The PDK used here is IHP SG13G2 with a modified .lib file: the timing, capacitance and power values were changed, while the .lef, .gds and wire RC files are unchanged. All results below are for the modified .lib, and differ from what the original PDK gives.

===== config.mk =====
export PLATFORM = ihp-sg13g2
export DESIGN_NAME = load_store_unit
export DESIGN_NICKNAME = d
export VERILOG_FILES = /design/src/rtl/lsu_pkg.sv /design/src/rtl/lsu_align.sv /design/src/rtl/load_store_unit.sv
export SDC_FILE = /design/constraint.sdc
export NUM_CORES = 1
export LEC_CHECK = 0
export BUFFER_PORTS_ARGS = -buffer_cell sg13g2_buf_4
export CAP_MARGIN = 15
export CORE_MARGIN = 35
export CORE_UTILIZATION = 50
export CTS_CLUSTER_SIZE = 8
export DETAILED_ROUTE_END_ITERATION = 6
export HOLD_SLACK_MARGIN = 0.05
export LIB_FILES = /design/modified/sg13g2_stdcell_typ_1p20V_25C.lib
export PLACE_DENSITY = 0.83
export SETUP_SLACK_MARGIN = 0.05
export SLEW_MARGIN = 40
export SYNTH_ARGS = -nofsm -noshare
export SYNTH_HDL_FRONTEND = slang
export SYNTH_SLANG_ARGS = --single-unit

===== constraint.sdc =====
create_clock -name clk -period 1.41 [get_ports clk]
set_input_delay 0.0705 -clock clk [delete_from_list [all_inputs] [get_ports clk]]
set_output_delay 0.0705 -clock clk [all_outputs]
set_load 0.05 [all_outputs]

===== src/rtl/lsu_pkg.sv =====
// Shared types for the load/store unit: FSM states, RISC-V funct3 width codes
// and the natural-alignment helper.
package lsu_pkg;

    typedef enum logic [2:0] {
        IDLE,
        READ,
        WRITE,
        DONE,
        ERR
    } state_t;

    localparam logic [2:0] F3_B  = 3'b000;
    localparam logic [2:0] F3_H  = 3'b001;
    localparam logic [2:0] F3_W  = 3'b010;
    localparam logic [2:0] F3_BU = 3'b100;
    localparam logic [2:0] F3_HU = 3'b101;

    // Clears the low offset bits that a halfword/word access may not use.
    function automatic logic [1:0] align_offset(input logic [2:0] f3, input logic [1:0] off);
        case (f3)
            F3_H, F3_HU: align_offset = {off[1], 1'b0};
            F3_W:        align_offset = 2'b00;
            default:     align_offset = off;
        endcase
    endfunction

endpackage


===== src/rtl/lsu_align.sv =====
// Byte-lane datapath: extracts and extends a load lane from a memory word, and
// merges store data into a previously read word for sub-word stores.
module lsu_align
    import lsu_pkg::*;
(
    input  logic [31:0] rd_word,
    input  logic [31:0] old_word,
    input  logic [31:0] wdata,
    input  logic [1:0]  offset,
    input  logic [2:0]  funct3,
    output logic [31:0] load_val,
    output logic [31:0] merge_val
);

    logic [7:0]  lane_b;
    logic [15:0] lane_h;

    always_comb begin
        lane_b = rd_word[{offset, 3'b000} +: 8];
        lane_h = rd_word[{offset[1], 4'b0000} +: 16];
        case (funct3)
            F3_B:    load_val = {{24{lane_b[7]}}, lane_b};
            F3_BU:   load_val = {24'h0, lane_b};
            F3_H:    load_val = {{16{lane_h[15]}}, lane_h};
            F3_HU:   load_val = {16'h0, lane_h};
            default: load_val = rd_word;
        endcase
    end

    // Full-word stores bypass the read word entirely.
    always_comb begin
        merge_val = old_word;
        case (funct3)
            F3_B:    merge_val[{offset, 3'b000} +: 8]     = wdata[7:0];
            F3_H:    merge_val[{offset[1], 4'b0000} +: 16] = wdata[15:0];
            default: merge_val = wdata;
        endcase
    end

endmodule


===== src/rtl/load_store_unit.sv =====
// Multi-cycle RISC-V load/store unit (read-modify-write for SB/SH).
// Define LSU_MISALIGN_TRAP_EN to trap misaligned halfword/word accesses instead of aligning them.
module load_store_unit
    import lsu_pkg::*;
(
    input  logic        clk,
    input  logic        rst,
    input  logic        req,
    input  logic        we,
    input  logic [2:0]  funct3,
    input  logic [31:0] addr,
    input  logic [31:0] wdata,
    output logic        busy,
    output logic        done,
    output logic [31:0] rdata,
    output logic        err,
    output logic [31:0] mem_A,
    output logic [31:0] mem_WD,
    output logic        mem_WE,
    input  logic [31:0] mem_RD
);

    state_t      state;
    logic        we_q;
    logic [2:0]  f3_q;
    logic [31:0] addr_q;
    logic [31:0] wdata_q;
    logic [31:0] word_q;
    logic        wr_q;
    logic        illegal;
    logic [1:0]  off;
    logic [31:0] load_val;
    logic [31:0] merge_val;

    always_comb begin
        illegal = 1'b0;
        case (funct3)
            F3_B, F3_H, F3_W: illegal = 1'b0;
            F3_BU, F3_HU:     illegal = we;
            default:          illegal = 1'b1;
        endcase
`ifdef LSU_MISALIGN_TRAP_EN
        if ((funct3 == F3_H || funct3 == F3_HU) && addr[0])
            illegal = 1'b1;
        if (funct3 == F3_W && addr[1:0] != 2'b00)
            illegal = 1'b1;
`endif
    end

    assign off    = align_offset(f3_q, addr_q[1:0]);
    assign mem_A  = {addr_q[31:2], 2'b00};
    assign mem_WD = merge_val;
    // Gated by rst so a reset landing in WRITE suppresses the write on that edge.
    assign mem_WE = wr_q & ~rst;

    lsu_align u_align (
        .rd_word  (mem_RD),
        .old_word (word_q),
        .wdata    (wdata_q),
        .offset   (off),
        .funct3   (f3_q),
        .load_val (load_val),
        .merge_val(merge_val)
    );

    always_ff @(posedge clk) begin
        if (rst) begin
            state <= IDLE;
            busy  <= 1'b0;
            done  <= 1'b0;
            err   <= 1'b0;
            wr_q  <= 1'b0;
            rdata <= 32'h0;
        end else begin
            done <= 1'b0;
            err  <= 1'b0;
            wr_q <= 1'b0;
            case (state)
                IDLE: if (req) begin
                    we_q    <= we;
                    f3_q    <= funct3;
                    addr_q  <= addr;
                    wdata_q <= wdata;
                    busy    <= 1'b1;
                    if (illegal) begin
                        state <= ERR;
                        done  <= 1'b1;
                        err   <= 1'b1;
                    end else if (we && funct3 == F3_W) begin
                        state <= WRITE;
                        wr_q  <= 1'b1;
                    end else begin
                        state <= READ;
                    end
                end
                READ: begin
                    word_q <= mem_RD;
                    if (we_q) begin
                        state <= WRITE;
                        wr_q  <= 1'b1;
                    end else begin
                        state <= DONE;
                        done  <= 1'b1;
                        rdata <= load_val;
                    end
                end
                WRITE: begin
                    state <= DONE;
                    done  <= 1'b1;
                end
                DONE, ERR: begin
                    state <= IDLE;
                    busy  <= 1'b0;
                end
                default: begin
                    state <= IDLE;
                    busy  <= 1'b0;
                end
            endcase
        end
    end

endmodule


===== ihp-sg13g2_excerpts/config.mk =====
# From ihp-sg13g2/config.mk (excerpt)
# The design's config.mk overrides what is set with ?=.
export DONT_USE_CELLS += \
sg13g2_lgcp_1 \
sg13g2_sighold \
sg13g2_slgcp_1 \
sg13g2_dfrbp_2
export CORE_MARGIN ?= 17.5
export PLACE_DENSITY ?= 0.65
export MIN_ROUTING_LAYER    ?= Metal2
export MAX_ROUTING_LAYER    ?= Metal5

===== ihp-sg13g2_excerpts/tech.lef =====
# From ihp-sg13g2/lef/sg13g2_tech.lef (excerpt)
LAYER Metal2
  TYPE ROUTING ;
  DIRECTION VERTICAL ;
  PITCH 0.48 ;
  WIDTH 0.20 ;
END Metal2
LAYER Metal3
  TYPE ROUTING ;
  DIRECTION HORIZONTAL ;
  PITCH 0.42 ;
  WIDTH 0.20 ;
END Metal3
LAYER Metal4
  TYPE ROUTING ;
  DIRECTION VERTICAL ;
  PITCH 0.48 ;
  WIDTH 0.20 ;
END Metal4
LAYER Metal5
  TYPE ROUTING ;
  DIRECTION HORIZONTAL ;
  PITCH 0.42 ;
  WIDTH 0.20 ;
END Metal5
# From ihp-sg13g2/lef/sg13g2_stdcell.lef (excerpt)
SITE CoreSite
  CLASS CORE ;
  SIZE 0.48 BY 3.78 ;
END CoreSite

===== ihp-sg13g2_excerpts/setRC.tcl =====
# From ihp-sg13g2/setRC.tcl (excerpt)
# Resistance in kohm and capacitance in pF, per um of wire. Final timing uses extracted values instead.
set_layer_rc -layer Metal2 -resistance 2.53519E-03 -capacitance 1.69121E-04
set_layer_rc -layer Metal3 -resistance 1.54329E-03 -capacitance 1.82832E-04
set_layer_rc -layer Metal4 -resistance 6.31424E-04 -capacitance 1.66454E-04
set_layer_rc -layer Metal5 -resistance 6.84051E-04 -capacitance 8.57431E-05
set_wire_rc -signal -resistance 2.07259E-03 -capacitance 1.73072E-04
set_wire_rc -clock -resistance 2.48603E-03 -capacitance 1.44812E-04

===== ihp-sg13g2_excerpts/modified/cells.lib =====
/* modified .lib (not the original values) */
/* An excerpt, not the whole library; the values are the modified ones that the flow read. Cells:
   for some kinds of gate, the type with the most total area after synthesis (run 1). It also covers
   part of the worst setup path after synthesis (run 1). Some of that path's arcs have their delay
   table, with only the index points near the path's slews and loads. Further tables are examples,
   with their first few index points only. Other cells, attributes and tables are omitted. */
/* /design/modified/sg13g2_stdcell_typ_1p20V_25C.lib (modified) */
library (sg13g2_stdcell_typ_1p20V_25C) {
  delay_model : table_lookup;
  capacitive_load_unit (1,pf);
  leakage_power_unit : "1pW";
  time_unit : "1ns";
  voltage_unit : "1V";
  nom_voltage : 1.2;
  power_lut_template (POWER_7x7ds1) {
    variable_1 : input_transition_time;
    variable_2 : total_output_net_capacitance;
  }
  lu_table_template (TIMING_DELAY_7x7ds1) {
    variable_1 : input_net_transition;
    variable_2 : total_output_net_capacitance;
  }
  power_lut_template (passive_POWER_7x1ds1) {
    variable_1 : input_transition_time;
  }
  cell (sg13g2_a21oi_1) {
    area : 9.072;
    cell_leakage_power : 100.74;
    pin (Y) {
      direction : "output";
      function : "!((A1*A2)+B1)";
      timing () {
        related_pin : "A1";
        timing_sense : negative_unate;
        timing_type : combinational;
        cell_rise (TIMING_DELAY_7x7ds1) {
          index_1 ("0.0186, 0.0966");
          index_2 ("0.001, 0.0234, 0.039");
          values ( \
            "0.0384664, 0.146536, 0.220364", \
            "0.0595712, 0.173153, 0.247328" \
          );
        }
      }
      internal_power () {
        related_pin : "B1";
        rise_power (POWER_7x7ds1) {
          index_1 ("0.0186, 0.0966");
          index_2 ("0.001, 0.0234, 0.039");
          values ( \
            "0.0040568, 0.00486621, 0.00479154", \
            "0.00394927, 0.00441602, 0.0045029" \
          );
        }
      }
    }
    pin (A1) {
      direction : "input";
      capacitance : 0.00247141;
    }
    pin (A2) {
      direction : "input";
      capacitance : 0.00250058;
    }
    pin (B1) {
      direction : "input";
      capacitance : 0.0023602;
    }
  }
  cell (sg13g2_and2_1) {
    area : 9.072;
    cell_leakage_power : 110.088;
    pin (X) {
      direction : "output";
      function : "(A*B)";
      timing () {
        related_pin : "A";
        timing_sense : positive_unate;
        timing_type : combinational;
        cell_rise (TIMING_DELAY_7x7ds1) {
          index_1 ("0.0186, 0.0966");
          index_2 ("0.001, 0.0234, 0.039");
          values ( \
            "0.0914905, 0.186413, 0.246723", \
            "0.135912, 0.232178, 0.292383" \
          );
        }
      }
    }
    pin (A) {
      direction : "input";
      capacitance : 0.00205947;
    }
    pin (B) {
      direction : "input";
      capacitance : 0.00205426;
    }
  }
  cell (sg13g2_buf_1) {
    area : 7.2576;
    cell_leakage_power : 88.2536;
    pin (X) {
      direction : "output";
      function : "A";
    }
    pin (A) {
      direction : "input";
      capacitance : 0.00244446;
    }
  }
  cell (sg13g2_buf_2) {
    area : 9.072;
    pin (X) {
      direction : "output";
      function : "A";
      timing () {
        related_pin : "A";
        timing_sense : positive_unate;
        timing_type : combinational;
        cell_rise (TIMING_DELAY_7x7ds1) {
          index_1 ("0.0966, 0.174, 0.3294");
          index_2 ("0.001, 0.0468, 0.078");
          values ( \
            "0.11595, 0.204257, 0.258466", \
            "0.145989, 0.236132, 0.290424", \
            "0.189462, 0.284849, 0.338257" \
          );
        }
      }
    }
    pin (A) {
      direction : "input";
      capacitance : 0.0028288;
    }
  }
  cell (sg13g2_buf_4) {
    area : 14.5152;
    pin (X) {
      direction : "output";
      function : "A";
      timing () {
        related_pin : "A";
        timing_sense : positive_unate;
        timing_type : combinational;
        cell_fall (TIMING_DELAY_7x7ds1) {
          index_1 ("0.0186, 0.0966, 0.174");
          index_2 ("0.001, 0.0936");
          values ( \
            "0.0774313, 0.157041", \
            "0.123808, 0.204668", \
            "0.154411, 0.237858" \
          );
        }
      }
    }
    pin (A) {
      direction : "input";
      capacitance : 0.00399832;
    }
  }
  cell (sg13g2_dfrbpq_1) {
    area : 48.9888;
    cell_leakage_power : 627.935;
    pin (Q) {
      direction : "output";
      function : "IQ";
      timing () {
        related_pin : "CLK";
        timing_sense : non_unate;
        timing_type : rising_edge;
        cell_fall (TIMING_DELAY_7x7ds1) {
          index_1 ("0.0186, 0.0966");
          index_2 ("0.001, 0.0234, 0.039");
          values ( \
            "0.160456, 0.217483, 0.25348", \
            "0.19957, 0.256727, 0.292867" \
          );
        }
      }
    }
    pin (CLK) {
      direction : "input";
      capacitance : 0.00324053;
      internal_power () {
        rise_power (passive_POWER_7x1ds1) {
          index_1 ("0.0186, 0.0966");
          values ( \
            "0.0127038, 0.0122596" \
          );
        }
      }
    }
    pin (D) {
      direction : "input";
      capacitance : 0.00166096;
    }
    pin (RESET_B) {
      direction : "input";
      capacitance : 0.00595139;
    }
    ff (IQ,IQN) {
      clear : "RESET_B'";
      clocked_on : "CLK";
      next_state : "D";
    }
  }
  cell (sg13g2_inv_1) {
    area : 5.4432;
    cell_leakage_power : 76.2339;
    pin (Y) {
      direction : "output";
      function : "!(A)";
      timing () {
        related_pin : "A";
        timing_sense : negative_unate;
        timing_type : combinational;
        cell_rise (TIMING_DELAY_7x7ds1) {
          index_1 ("0.0186, 0.0966");
          index_2 ("0.001, 0.0234, 0.039");
          values ( \
            "0.0176856, 0.0730113, 0.110198", \
            "0.0342567, 0.109546, 0.148214" \
          );
        }
      }
    }
    pin (A) {
      direction : "input";
      capacitance : 0.00260938;
    }
  }
  cell (sg13g2_mux2_1) {
    area : 18.144;
    cell_leakage_power : 253.729;
    pin (X) {
      direction : "output";
      function : "(!S*A0)+(S*A1)";
      timing () {
        related_pin : "A0";
        timing_sense : positive_unate;
        timing_type : combinational;
        cell_rise (TIMING_DELAY_7x7ds1) {
          index_1 ("0.0186, 0.0966");
          index_2 ("0.001, 0.0234");
          values ( \
            "0.10809, 0.204709", \
            "0.156678, 0.253753" \
          );
        }
      }
      internal_power () {
        related_pin : "S";
        rise_power (POWER_7x7ds1) {
          index_1 ("0.0186, 0.0966");
          index_2 ("0.001, 0.0234");
          values ( \
            "0.0166105, 0.017307", \
            "0.0164433, 0.0171045" \
          );
        }
      }
    }
    pin (A0) {
      direction : "input";
      capacitance : 0.00269713;
    }
    pin (A1) {
      direction : "input";
      capacitance : 0.00279807;
    }
    pin (S) {
      direction : "input";
      capacitance : 0.0048988;
    }
  }
  cell (sg13g2_nand2_1) {
    area : 7.2576;
    cell_leakage_power : 53.6221;
    pin (Y) {
      direction : "output";
      function : "!(A*B)";
      timing () {
        related_pin : "A";
        timing_sense : negative_unate;
        timing_type : combinational;
        cell_rise (TIMING_DELAY_7x7ds1) {
          index_1 ("0.0186, 0.0966, 0.174");
          index_2 ("0.001, 0.0234, 0.039");
          values ( \
            "0.0245354, 0.0938091, 0.140504", \
            "0.047202, 0.139874, 0.188234", \
            "0.0585136, 0.176373, 0.230509" \
          );
        }
      }
    }
    pin (A) {
      direction : "input";
      capacitance : 0.00337654;
    }
    pin (B) {
      direction : "input";
      capacitance : 0.0034844;
    }
  }
  cell (sg13g2_nor2_1) {
    area : 7.2576;
    cell_leakage_power : 47.2664;
    pin (Y) {
      direction : "output";
      function : "!(A+B)";
      timing () {
        related_pin : "B";
        timing_sense : negative_unate;
        timing_type : combinational;
        cell_rise (TIMING_DELAY_7x7ds1) {
          index_1 ("0.0186, 0.0966");
          index_2 ("0.001, 0.0234");
          values ( \
            "0.0418236, 0.198103", \
            "0.0688156, 0.239762" \
          );
        }
        cell_fall (TIMING_DELAY_7x7ds1) {
          index_1 ("0.0186, 0.0966, 0.174, 0.3294");
          index_2 ("0.001, 0.0234");
          values ( \
            "0.0258877, 0.0870139", \
            "0.0509719, 0.141342", \
            "0.0643614, 0.181905", \
            "0.0812657, 0.24256" \
          );
        }
      }
    }
    pin (A) {
      direction : "input";
      capacitance : 0.00361841;
    }
    pin (B) {
      direction : "input";
      capacitance : 0.00347368;
    }
  }
  cell (sg13g2_nor3_1) {
    area : 9.072;
    pin (Y) {
      direction : "output";
      function : "!(A+B+C)";
      timing () {
        related_pin : "C";
        timing_sense : negative_unate;
        timing_type : combinational;
        cell_rise (TIMING_DELAY_7x7ds1) {
          index_1 ("0.0186, 0.0966");
          index_2 ("0.0234, 0.039, 0.0648");
          values ( \
            "0.301966, 0.46317, 0.729331", \
            "0.336678, 0.498515, 0.765406" \
          );
        }
      }
    }
    pin (A) {
      direction : "input";
      capacitance : 0.00358307;
    }
    pin (B) {
      direction : "input";
      capacitance : 0.00359649;
    }
    pin (C) {
      direction : "input";
      capacitance : 0.00344952;
    }
  }
  cell (sg13g2_o21ai_1) {
    area : 9.072;
    cell_leakage_power : 84.8488;
    pin (Y) {
      direction : "output";
      function : "!((A1+A2)*B1)";
      timing () {
        related_pin : "A1";
        timing_sense : negative_unate;
        timing_type : combinational;
        cell_rise (TIMING_DELAY_7x7ds1) {
          index_1 ("0.0186, 0.0966");
          index_2 ("0.001, 0.0234");
          values ( \
            "0.062831, 0.210209", \
            "0.0896274, 0.24067" \
          );
        }
      }
    }
    pin (A1) {
      direction : "input";
      capacitance : 0.00397843;
    }
    pin (A2) {
      direction : "input";
      capacitance : 0.00394191;
    }
    pin (B1) {
      direction : "input";
      capacitance : 0.00378736;
    }
  }
  cell (sg13g2_or2_1) {
    area : 9.072;
    cell_leakage_power : 135.576;
    pin (X) {
      direction : "output";
      function : "(A+B)";
      timing () {
        related_pin : "A";
        timing_sense : positive_unate;
        timing_type : combinational;
        cell_rise (TIMING_DELAY_7x7ds1) {
          index_1 ("0.0186, 0.0966");
          index_2 ("0.001, 0.0234, 0.039");
          values ( \
            "0.06764, 0.146809, 0.198929", \
            "0.112236, 0.192034, 0.244217" \
          );
        }
      }
    }
    pin (A) {
      direction : "input";
      capacitance : 0.00246875;
    }
    pin (B) {
      direction : "input";
      capacitance : 0.00229712;
    }
  }
  cell (sg13g2_tiehi) {
    area : 7.2576;
    cell_leakage_power : 72.002;
    pin (L_HI) {
      direction : "output";
      function : "1";
    }
  }
}

Results with the modified .lib:
The excerpt's cells in the synthesized netlist (run 1).
Instances and area: dfrbpq_1 (number 139, area 6809.4 um^2); mux2_1 (number 102, area 1850.7 um^2); a21oi_1 (number 61, area 553.4 um^2); o21ai_1 (number 60, area 544.3 um^2); buf_1 (number 46, area 333.8 um^2); nand2_1 (number 38, area 275.8 um^2); buf_2 (number 24, area 217.7 um^2); nor2_1 (number 26, area 188.7 um^2); inv_1 (number 23, area 125.2 um^2); nor3_1 (number 12, area 108.9 um^2); buf_4 (number 4, area 58.1 um^2); and2_1 (number 4, area 36.3 um^2); or2_1 (number 3, area 27.2 um^2); tiehi (number 1, area 7.3 um^2); other types (15) (number 107, area 1305.2 um^2); total (number 650, area 12442.0 um^2).

Cell delays on the worst setup path before layout (run 1). Ideal clock, no wire load.

Kind: reg-to-output. Launch clock arrival: 0.0000 ns.

Arcs: dfrbpq_1 (arc CLK->Q, edge in and out rise->fall, input slew 0.0000 ns, output load 0.0038 pF, cell delay 0.1583 ns, arrival at the output 0.1583 ns); buf_4 (arc A->X, edge in and out fall->fall, input slew 0.0235 ns, output load 0.0235 pF, cell delay 0.0997 ns, arrival at the output 0.2580 ns); nor2_1 (arc B->Y, edge in and out fall->rise, input slew 0.0408 ns, output load 0.0101 pF, cell delay 0.1148 ns, arrival at the output 0.3728 ns); buf_2 (arc A->X, edge in and out rise->rise, input slew 0.1223 ns, output load 0.0390 pF, cell delay 0.1997 ns, arrival at the output 0.5725 ns); buf_2 (arc A->X, edge in and out rise->rise, input slew 0.1121 ns, output load 0.0404 pF, cell delay 0.1983 ns, arrival at the output 0.7708 ns); nor2_1 (arc B->Y, edge in and out rise->fall, input slew 0.1151 ns, output load 0.0034 pF, cell delay 0.0644 ns, arrival at the output 0.8352 ns); nor3_1 (arc C->Y, edge in and out fall->rise, input slew 0.0427 ns, output load 0.0500 pF, cell delay 0.5877 ns, arrival at the output 1.4228 ns).

Arrival: 1.4228 ns. Required time: 1.3395 ns. Slack: -0.0834 ns.

Results with the modified .lib:
==> results of run 1 <==
## cell type report
class | instances | share of cell area
repair buffers | 413 | 0.308
tie cells | 141 | 0.0486
inverters | 24 | 0.00654
multi-input cells | 405 | 0.237
clock buffers | 60 | 0.0761
flip-flops and latches | 139 | 0.324
## flip-flops by register name, summed over array words and instances, names as in the netlist
register	count
addr_q	32
busy	1
done	1
err	1
f3_q	3
rdata	32
state	3
wdata_q	32
we_q	1
word_q	32
wr_q	1
## cell families (layout without fill, tap and decap cells)
kind of cell | count (synthesis) | after routing
multiplexers | 102 | 102
flip-flops | 139 | 139
other | 2 | 141
AND/OR/NAND/NOR | 118 | 118
AO/OA/AOI/OAI | 185 | 185
buffers and inverters | 104 | 497
## worst max-delay path, delay by kind of cell (launching register included)
| family | cells | cell delay (ps) |
|---|---|---|
| AO/OA/AOI/OAI | 2 | 290 |
| buffers and inverters | 2 | 300 |
| flip-flops | 1 | 220 |
| AND/OR/NAND/NOR | 3 | 410 |
## synthesized netlist by cell type (all sizes together)
library cell / n / area [um2]
a22oi: 31 / 336
nand3: 1 / 9.07
or2: 3 / 27.2
mux2: 102 / 1850
or4: 1 / 14.5
nand2b: 20 / 181
a221oi: 19 / 276
o21ai: 60 / 544
or3: 1 / 12.7
dfrbpq: 139 / 6810
nor3: 12 / 109
nor4: 2 / 43.5
tielo: 1 / 7.26
inv: 24 / 132
tiehi: 1 / 7.26
nor2b: 6 / 54.4
nor2: 27 / 200
a21o: 14 / 178
buf: 80 / 751
nand4: 1 / 10.9
a21oi: 61 / 553
nand2: 40 / 298
and2: 4 / 36.3
## through the flow
stage               area, um2   util  hold slack [ps]  setup WS [ps]  std cells
floorplan               13500      -              172            109        789
global placement        16400  0.689              253          -24.2        979
detailed placement      16400  0.689              257           -116        979
CTS                     20100  0.845              209           -273       1161
global route            21100  0.885              234           -465       1182
finish                  21100  0.885              254           -370       1182
## final timing paths
| kind | from | to | cells past startpoint |
|---|---|---|---|
| setup / recovery | f3_q[1]$_DFFE_PP_ | mem_WD[20] | 7 |
| hold / removal | rst | state[0]$_SDFFE_PP0P_ | 3 |
| setup reg to reg | f3_q[1]$_DFFE_PP_ | rdata[1]$_SDFFE_PP0P_ | 8 |
| hold reg to reg | wdata_q[19]$_DFFE_PP_ | wdata_q[19]$_DFFE_PP_ | 2 |
## where the power goes
part | total [mW] | internal, mW | switching (mW)
Sequential | 8.63 | 7.94 | 0.686
Combinational | 8.17 | 4.53 | 3.64
Clock | 6.55 | 4.80 | 1.75
## what timing repair did
action | in CTS | in global routing
setup endpoints to repair | 76 | 137
pin swaps | 10 | 33
endpoints found under the hold margin | 139 | 0
resized for setup | 56 | 104
hold buffers | 104 | 0
setup buffers | 18 | 23
## routing by layer
layer	track usage	share of wire	wire length (um)	up-vias
Metal5	0	0.00021	10	-
Metal4	0.00973	0.085	4070	2
Metal3	0.148	0.39	18700	556
Metal2	0.266	0.52	24900	3704
Metal1	-	-	-	3310
==> reports/qor.csv, run 1 <==
stage;metric;value;unit
floorplanning;io_pins;203;
cells_and_area;area_growth;69.3;%
power;cellLeakagePower;441;nW
detailed_routing;post_drt_wl_per_cell;40.3;um
sta;tightestPinTransition;405;ps
global_route;groute.usage.overall;0.103;
critical_path;cp_cell_sequence;nor2_2 -> buf_8 -> nand2_2 -> nor2_2 -> a22oi_1 -> o21ai_1 -> buf_8;
clocking;clk_latency;490;ps
floorplanning;dieArea;51900;um2
clocking;ctsLongestPathBuffers;3;
hold_path;min_path_type;input port to register;
sta;fin_skew;9.26;ps
sta;min_period_over_period;1.26;
yosys;synth_comb_area_leader;compound AO/OA/AOI/OAI gates;
cells_and_area;seq_area;6820;um2
cells_and_area;final_nets;1276;
cells_and_area;fillCellCount;592;
sta;fmax;0.562;GHz
yosys;ys_warn_count;1;
floorplanning;core;23800;um2
clocking;numCtsBuffers;49;
critical_path;criticalPathCategory;register to primary output;
sta;fanout_violations;1;
global_route;grt_pass1_wl;58100;um
yosys;ys_types;29;
clocking;cts_tree;built;
critical_path;cp_slowest_cell;nor2_2;
global_route;first_global_vias;6854;
critical_path;start_kind;register;
global_route;antenna_found_initial;0;
critical_path;crit_path_end_kind;primary output;
outcome;outcome;finished with violations;
detailed_routing;drc;0;
yosys;synth_compound_area_frac;0.152;
power;power_density;1110;nW/um2
yosys;syn_inst;650;
detailed_routing;first_pass_iters;4;
floorplanning;die_h;228;um
sta;fin_ws;-370;ps
sta;period_needed;1780;ps
cells_and_area;multi_input_area;4990;um2
floorplanning;nWellTaps;0;
floorplanning;rows;40;
critical_path;required;1340;ps
sta;final.setup.tns;-9540;ps
sta;finalSetupViolCount;59;
yosys;synth.avg_cell_area;19.1;um2
yosys;synth.yosys.seq_area_share;0.547;
yosys;synth_xor_area_frac;0;
outcome;failed_checks;fanout limit, setup timing;
critical_path;critPathMaxStageDelay;230;ps
yosys;synth_area;12400;um2
sta;grt_setup_unrepaired;true;
clocking;htreeDepth;5;
placement;gp_congestion;0.576;
cells_and_area;layout_commonest_cell;buf_4;
global_route;grt_overflow_total;0;
detailed_routing;wl;47600;um
flow_run;maxCapViolations;0;
detailed_routing;vias_per_cell;6.41;
detailed_routing;postRouteAntennaNets;0;
floorplanning;die_w;228;um
cells_and_area;insertedDiodeCount;0;
yosys;synth_simple_gate_area_share;0.0801;
detailed_routing;vias;7572;
yosys;synth_mux_area_frac;0.149;
placement;port_buffers;200;
detailed_routing;drt_iter0_markers;830;
sta;hold_viol;0;
critical_path;crit_fanout;8;
critical_path;reg2reg_setup_slack;-60;ps
power;power;23.3;mW
global_route;grt_max_degree;17;
cells_and_area;drive_gt1_frac;0.330;
placement;dp_hpwl;27800;um
critical_path;arrival;1710;ps
yosys;ys_ff_latch;139;
floorplanning;start_util;0.523;
clocking;path_clk_slew;40;ps
sta;slew-limit-headroom;0.839;
cells_and_area;final_cell_mix;buf_4, tiehi, dfrbpq_1;
sta;slew_violations;0;
power;ir_drop;0.0166;V
clocking;cts-root-buf;buf_8;
clocking;cts_sinks;139;
No activity file was read; power rests on OpenSTA's default activity.
==> inputs of run 2 (changes only) <==
--- a/config.mk
+++ b/config.mk
@@ -11,6 +11,7 @@
 export CORE_UTILIZATION = 50
 export CTS_CLUSTER_SIZE = 8
 export DETAILED_ROUTE_END_ITERATION = 6
+export GPL_TIMING_DRIVEN = 0
 export HOLD_SLACK_MARGIN = 0.05
 export LIB_FILES = /design/modified/sg13g2_stdcell_typ_1p20V_25C.lib
 export PLACE_DENSITY = 0.83
Results with the modified .lib:
==> run 2 against run 1 <==
  * Critical endpoint is now mem_WD[18]
  * The flow still finishes with violations (fanout limit, setup timing)
  * Sequential power barely moved
  * Critical path depth increased by 2
  * Sequential share of layout area is 2.1 points lower
  * Critical path type unchanged
  * Global-route usage up 1.9 points
  * Non-clock buffer count up 62
==> reports/qor.csv, run 2 (synthesis gave the netlist of run 1 again) <==
stage;metric;value;unit
cells_and_area;final_cell_mix;buf_4, tiehi, dfrbpq_1;
power;cellLeakagePower;384;nW
cells_and_area;final_nets;1338;
power;ir_drop;0.0164;V
detailed_routing;drc;0;
cells_and_area;layout_commonest_cell;buf_4;
critical_path;arrival;2080;ps
hold_path;min_path_type;input port to register;
clocking;cts_tree;built;
critical_path;crit_path_end_kind;primary output;
global_route;grt_overflow_total;0;
detailed_routing;post_drt_wl_per_cell;46.8;um
floorplanning;nWellTaps;0;
cells_and_area;seq_area;6820;um2
global_route;grt_pass1_wl;68100;um
cells_and_area;insertedDiodeCount;0;
placement;dp_slack;-774;ps
global_route;grt_max_degree;17;
sta;period_needed;2150;ps
critical_path;criticalPathCategory;register to primary output;
sta;min_period_over_period;1.53;
sta;fin_ws;-743;ps
clocking;htreeDepth;5;
detailed_routing;metal4_wirelength;8770;um
detailed_routing;vias_per_cell;6.90;
clocking;clk_latency;500;ps
floorplanning;core;23800;um2
critical_path;critPathMaxStageDelay;240;ps
power;power;24.8;mW
detailed_routing;wl_metal3;21700;um
cells_and_area;multi_input_area;5150;um2
detailed_routing;wl;58200;um
placement;dp_hpwl;29000;um
clocking;numCtsBuffers;49;
placement;placed_area;16700;um2
floorplanning;dieArea;51900;um2
sta;fmax;0.465;GHz
outcome;outcome;finished with violations;
cells_and_area;drive_gt1_frac;0.361;
floorplanning;die_w;228;um
critical_path;required;1340;ps
flow_run;maxCapViolations;0;
sta;slew-limit-headroom;0.818;
detailed_routing;vias;8580;
sta;tightestPinTransition;457;ps
sta;finalSetupViolCount;137;
sta;fin_skew;6.82;ps
detailed_routing;drt_iter0_markers;1037;
critical_path;crit_fanout;8;
global_route;groute.usage.overall;0.122;
cells_and_area;area_growth;81.1;%
floorplanning;rows;40;
global_route;antenna_found_initial;0;
cells_and_area;final_util;0.947;
outcome;failed_checks;fanout limit, setup timing;
clocking;cts-root-buf;buf_8;
placement;port_buffers;199;
sta;slew_violations;0;
clocking;ctsLongestPathBuffers;3;
detailed_routing;first_pass_iters;5;
floorplanning;io_pins;203;
floorplanning;die_h;228;um
critical_path;crit_top_cell;buf_8;
cells_and_area;fillCellCount;386;
global_route;first_global_vias;7643;
sta;grt_setup_unrepaired;true;
critical_path;start_kind;register;
power;power_density;1100;nW/um2
critical_path;cp_cell_sequence;nor2_2 -> buf_2 -> buf_8 -> nand2_2 -> buf_8 -> nor2_2 -> a22oi_1 -> o21ai_1 -> buf_8;
clocking;cts_sinks;139;
detailed_routing;routedLengthmetal2;27400;um
cells_and_area;final_cell_area;22500;um2
clocking;path_clk_slew;40;ps
floorplanning;start_util;0.523;
sta;hold_viol;0;
critical_path;cp_slowest_cell;dfrbpq_2;
sta;fanout_violations;1;
detailed_routing;postRouteAntennaNets;0;
placement;gp_congestion;0.571;
sta;fin_hold_ws;250;ps
run 2: changes by cell type in the layout (fill, tap and decap cells not counted), sizes merged:
cell	change
buf	+61
dlygate4sd3	+1
run 2: critical path: cells and delay by family, from the launching register on:
kind	cells	cell delay [ps]
AND/OR/NAND/NOR	3	440
buffers and inverters	4	570
flip-flops	1	240
AO/OA/AOI/OAI	2	320
run 2: layout make-up:
cell class	instances	share of cell area
Timing Repair Buffer	407	0.304
Multi-Input combinational cell	405	0.228
Sequential cell	139	0.303
Buffer	68	0.0424
Tie cell	141	0.0454
Inverter	24	0.00596
Clock buffer	60	0.0712
run 2: layer usage:
layer   GRT usage  vias to the layer above  part of all wire
Metal1          -                     3436                 -
Metal4     0.0190                       30              0.15
Metal3      0.172                      938              0.37
Metal5          0                        -            0.0041
Metal2      0.313                     4176              0.47
run 2: repair_timing:
item / in CTS / in global routing
gates resized for setup: 196 / 110
hold buffers: 104 / 0
setup endpoints to repair: 157 / 163
endpoints found under the hold margin: 139 / 0
pin swaps: 37 / 35
setup buffers: 58 / 33
run 2: through the flow:
| step | std cells | setup TNS (ps) |
|---|---|---|
| 6_report | 1244 | -38270 |
| 5_1_grt | 1244 | -42760 |
| 4_1_cts | 1234 | -22220 |
| 3_5_place_dp | 1024 | -66710 |
| 3_3_place_gp | 988 | -2840 |
| 2_1_floorplan | 789 | 0 |
run 2: where the power goes:
part           total, mW  switching, mW  internal (mW)
clock network       6.61           1.80           4.81
registers           8.65          0.710           7.94
logic               9.58           4.23           5.35
run 2: final timing paths:
check | slack, ps | cells after the start | from | to
worst min-delay path | 250 | 4 | wdata[18] | wdata_q[18]$_DFFE_PP_
worst min register to register | 340 | 2 | wdata_q[21]$_DFFE_PP_ | wdata_q[21]$_DFFE_PP_
worst max register to register | -450 | 13 | f3_q[1]$_DFFE_PP_ | rdata[14]$_SDFFE_PP0P_
worst max-delay path | -740 | 9 | f3_q[2]$_DFFE_PP_ | mem_WD[18]
==> inputs of run 3 (changes only) <==
--- a/config.mk
+++ b/config.mk
@@ -5,6 +5,7 @@
 export SDC_FILE = /design/constraint.sdc
 export NUM_CORES = 1
 export LEC_CHECK = 0
+export ABC_AREA = 1
 export BUFFER_PORTS_ARGS = -buffer_cell sg13g2_buf_4
 export CAP_MARGIN = 15
 export CORE_MARGIN = 35
@@ -14,7 +15,7 @@
 export GPL_TIMING_DRIVEN = 0
 export HOLD_SLACK_MARGIN = 0.05
 export LIB_FILES = /design/modified/sg13g2_stdcell_typ_1p20V_25C.lib
-export PLACE_DENSITY = 0.83
+export PLACE_DENSITY = 0.77
 export SETUP_SLACK_MARGIN = 0.05
 export SLEW_MARGIN = 40
 export SYNTH_ARGS = -nofsm -noshare
Results with the modified .lib:
==> run 3 against run 2 <==
  * The run still ends with fanout limit, setup timing unresolved
  * Worst setup slack gained 25 ps
  * Cell count grew 14%
  * Wire length is 0.50% higher
  * Via count grew 9.1%
  * Non-clock buffer count grew 17
  * Count of clock-buffer cells in the layout is the same
  * Hold slack got worse by 24 ps
  * Global-route usage decreased by 0.84 points
  * Power is 5.9% lower
  * Clock power about the same
  * Critical path type unchanged
  * Largest cell class unchanged
  * Highest routed layer unchanged
==> reports/qor.csv, run 3 <==
stage;metric;value;unit
outcome;outcome;finished with violations;
outcome;failed_checks;fanout limit, setup timing;
hold_path;min_path_cells;4;
yosys;synth_mux_area_frac;0.0888;
clocking;path_clk_slew;40;ps
yosys;ys_warn_count;1;
yosys;synth.yosys.seq_area_share;0.518;
global_route;groute.usage.overall;0.113;
cells_and_area;drive_gt1_frac;0.348;
floorplanning;dieArea;53900;um2
yosys;synth_largest_area_cell;dfrbpq_1;
detailed_routing;vias;9359;
yosys;synth_xor_area_frac;0;
cells_and_area;insertedDiodeCount;0;
floorplanning;core;25700;um2
critical_path;required;1340;ps
yosys;ys_top_cells_by_area;dfrbpq_1, a21oi_1, mux2_1;
global_route;grt_max_degree;17;
yosys;synth.avg_cell_area;16.5;um2
global_route;antenna_found_initial;0;
sta;hold_viol;0;
detailed_routing;post_drt_wl_per_cell;41.4;um
flow_run;maxCapViolations;0;
detailed_routing;first_pass_iters;6;
hold_path;hold_path_end;wdata_q[7]$_DFFE_PP_;
placement;gp_congestion;0.598;
floorplanning;die_h;232;um
power;cellLeakagePower;456;nW
clocking;numCtsBuffers;49;
critical_path;start_kind;register;
critical_path;critPathMaxStageDelay;230;ps
yosys;synth_comb_area_leader;compound AO/OA/AOI/OAI gates;
clocking;clk_latency;530;ps
hold_path;hp-start;wdata[7];
yosys;synth_compound_area_frac;0.186;
critical_path;crit_buf_inv;5;
sta;final.setup.tns;-42040;ps
sta;min_period_over_period;1.51;
placement;dp_slack;-858;ps
yosys;synth_simple_gate_area_share;0.0713;
critical_path;cp_slowest_cell;nor2_2;
detailed_routing;drc;0;
global_route;grt_overflow_total;0;
detailed_routing;wl;58500;um
global_route;grt_pass1_wl;67900;um
sta;fanout_violations;1;
sta;tightestPinTransition;504;ps
hold_path;min_path_type;input port to register;
clocking;cts_tree;built;
yosys;synth_top_area_share;0.518;
critical_path;arrival;2060;ps
floorplanning;io_pins;203;
clocking;cts_sinks;139;
sta;fmax;0.470;GHz
placement;dp_hpwl;31200;um
critical_path;criticalPathCategory;register to primary output;
yosys;ys_types;30;
yosys;synth_area;13100;um2
critical_path;crit_fanout;6;
critical_path;crit_path_end_kind;primary output;
detailed_routing;drt_iter0_markers;971;
cells_and_area;layout_commonest_cell;buf_4;
global_route;first_global_vias;8355;
clocking;ctsLongestPathBuffers;3;
sta;period_needed;2130;ps
critical_path;worstRegToRegCells;20;
critical_path;reg2reg_setup_slack;-600;ps
cells_and_area;fillCellCount;528;
critical_path;cp_cell_sequence;buf_8 -> buf_1 -> nor2_2 -> nand2_2 -> nor2_2 -> buf_2 -> a22oi_1 -> o21ai_1 -> a21oi_2 -> inv_2 -> buf_8;
clocking;htreeDepth;5;
cells_and_area;area_growth;78.9;%
detailed_routing;postRouteAntennaNets;0;
yosys;synthTopCellsByCount;a21oi_1, dfrbpq_1, inv_1, o21ai_1, nand2_1;
sta;slew-limit-headroom;0.799;
floorplanning;rows;42;
placement;port_buffers;200;
sta;grt_setup_unrepaired;true;
sta;finalSetupViolCount;126;
power;power_density;994;nW/um2
sta;fin_ws;-718;ps
cells_and_area;multi_input_area;4920;um2
cells_and_area;final_nets;1508;
floorplanning;start_util;0.512;
yosys;syn_inst;796;
cells_and_area;seq_area;6820;um2
detailed_routing;vias_per_cell;6.62;
critical_path;r2r_end;rdata[0]$_SDFFE_PP0P_;
sta;slew_violations;0;
sta;fin_skew;24.8;ps
clocking;cts-root-buf;buf_8;
yosys;ys_ff_latch;139;
floorplanning;nWellTaps;0;
yosys;synth_ff_type;dfrbpq_1;
power;ir_drop;0.0491;V
critical_path;crit_family;buffers and inverters;
critical_path;r2r_start;f3_q[1]$_DFFE_PP_;
floorplanning;die_w;232;um
cells_and_area;final_cell_mix;buf_4, tiehi, dfrbpq_1;
[run 3: tightest hold or removal path: stages]
cell,delay (ps)
dlygate4sd3_1,450
buf_4,110
nand2_2,40
o21ai_1,30
[run 3: metrics by stage]
step	utilization	total power, mW	std cells	area [um2]	hold WS (ps)
3_3_place_gp	0.664	13.8	1135	17000	260
6_report	0.915	23.4	1414	23500	227
2_1_floorplan	-	11.8	935	14100	171
3_5_place_dp	0.674	14.0	1172	17300	260
5_1_grt	0.915	23.8	1414	23500	173
4_1_cts	0.864	21.7	1394	22200	225
[run 3: per-layer routing]
layer | track usage | vias to the layer above | wire [um]
Metal1 | - | 3792 | -
Metal2 | 0.285 | 4495 | 27200
Metal3 | 0.165 | 998 | 22000
Metal4 | 0.0169 | 74 | 8670
Metal5 | 0.000255 | - | 563
[run 3: report_power, final]
part	switching [mW]	total [mW]	internal, mW
clock network	1.79	6.60	4.81
registers	0.548	8.29	7.75
logic	3.88	8.47	4.60
total	6.22	23.4	17.2
[run 3: worst max path at each step]
stage / startpoint / end / slack [ps] / depth (start not counted)
CTS: f3_q[1]$_DFFE_PP_ / mem_WD[12] / -570 / 11
finish: f3_q[1]$_DFFE_PP_ / mem_WD[30] / -720 / 11
global route: f3_q[1]$_DFFE_PP_ / mem_WD[7] / -780 / 15
floorplan: f3_q[1]$_DFFE_PP_ / mem_WD[10] / 110 / 9
global placement: f3_q[2]$_DFFE_PP_ / mem_WD[10] / -150 / 6
detailed placement: state[2]$_SDFFE_PP0P_ / wdata_q[25]$_DFFE_PP_ / -860 / 8
[run 3: cell families (layout without fill, tap and decap cells)]
logic type | count (synthesis) | in the layout
AOI/OAI and AO/OA | 255 | 255
buffers and inverters | 218 | 697
DFF | 139 | 139
and+or+nand+nor | 118 | 118
muxes | 64 | 64
other | 2 | 141
[run 3: final cells by class]
class / count / share of cell area
flip-flops and latches: 139 / 0.290
repair buffers: 423 / 0.307
tie cells: 141 / 0.0435
multi-input cells: 437 / 0.209
clock buffers: 60 / 0.0682
inverters: 145 / 0.0367
plain buffers: 69 / 0.0452
[run 3: repair_timing]
action,4_1_cts,5_1_grt
setup buffers,64,39
setup endpoints to repair,145,153
resized for setup,154,170
cloned,0,0
pin swaps,25,38
endpoints found under the hold margin,139,7
hold buffers,102,1
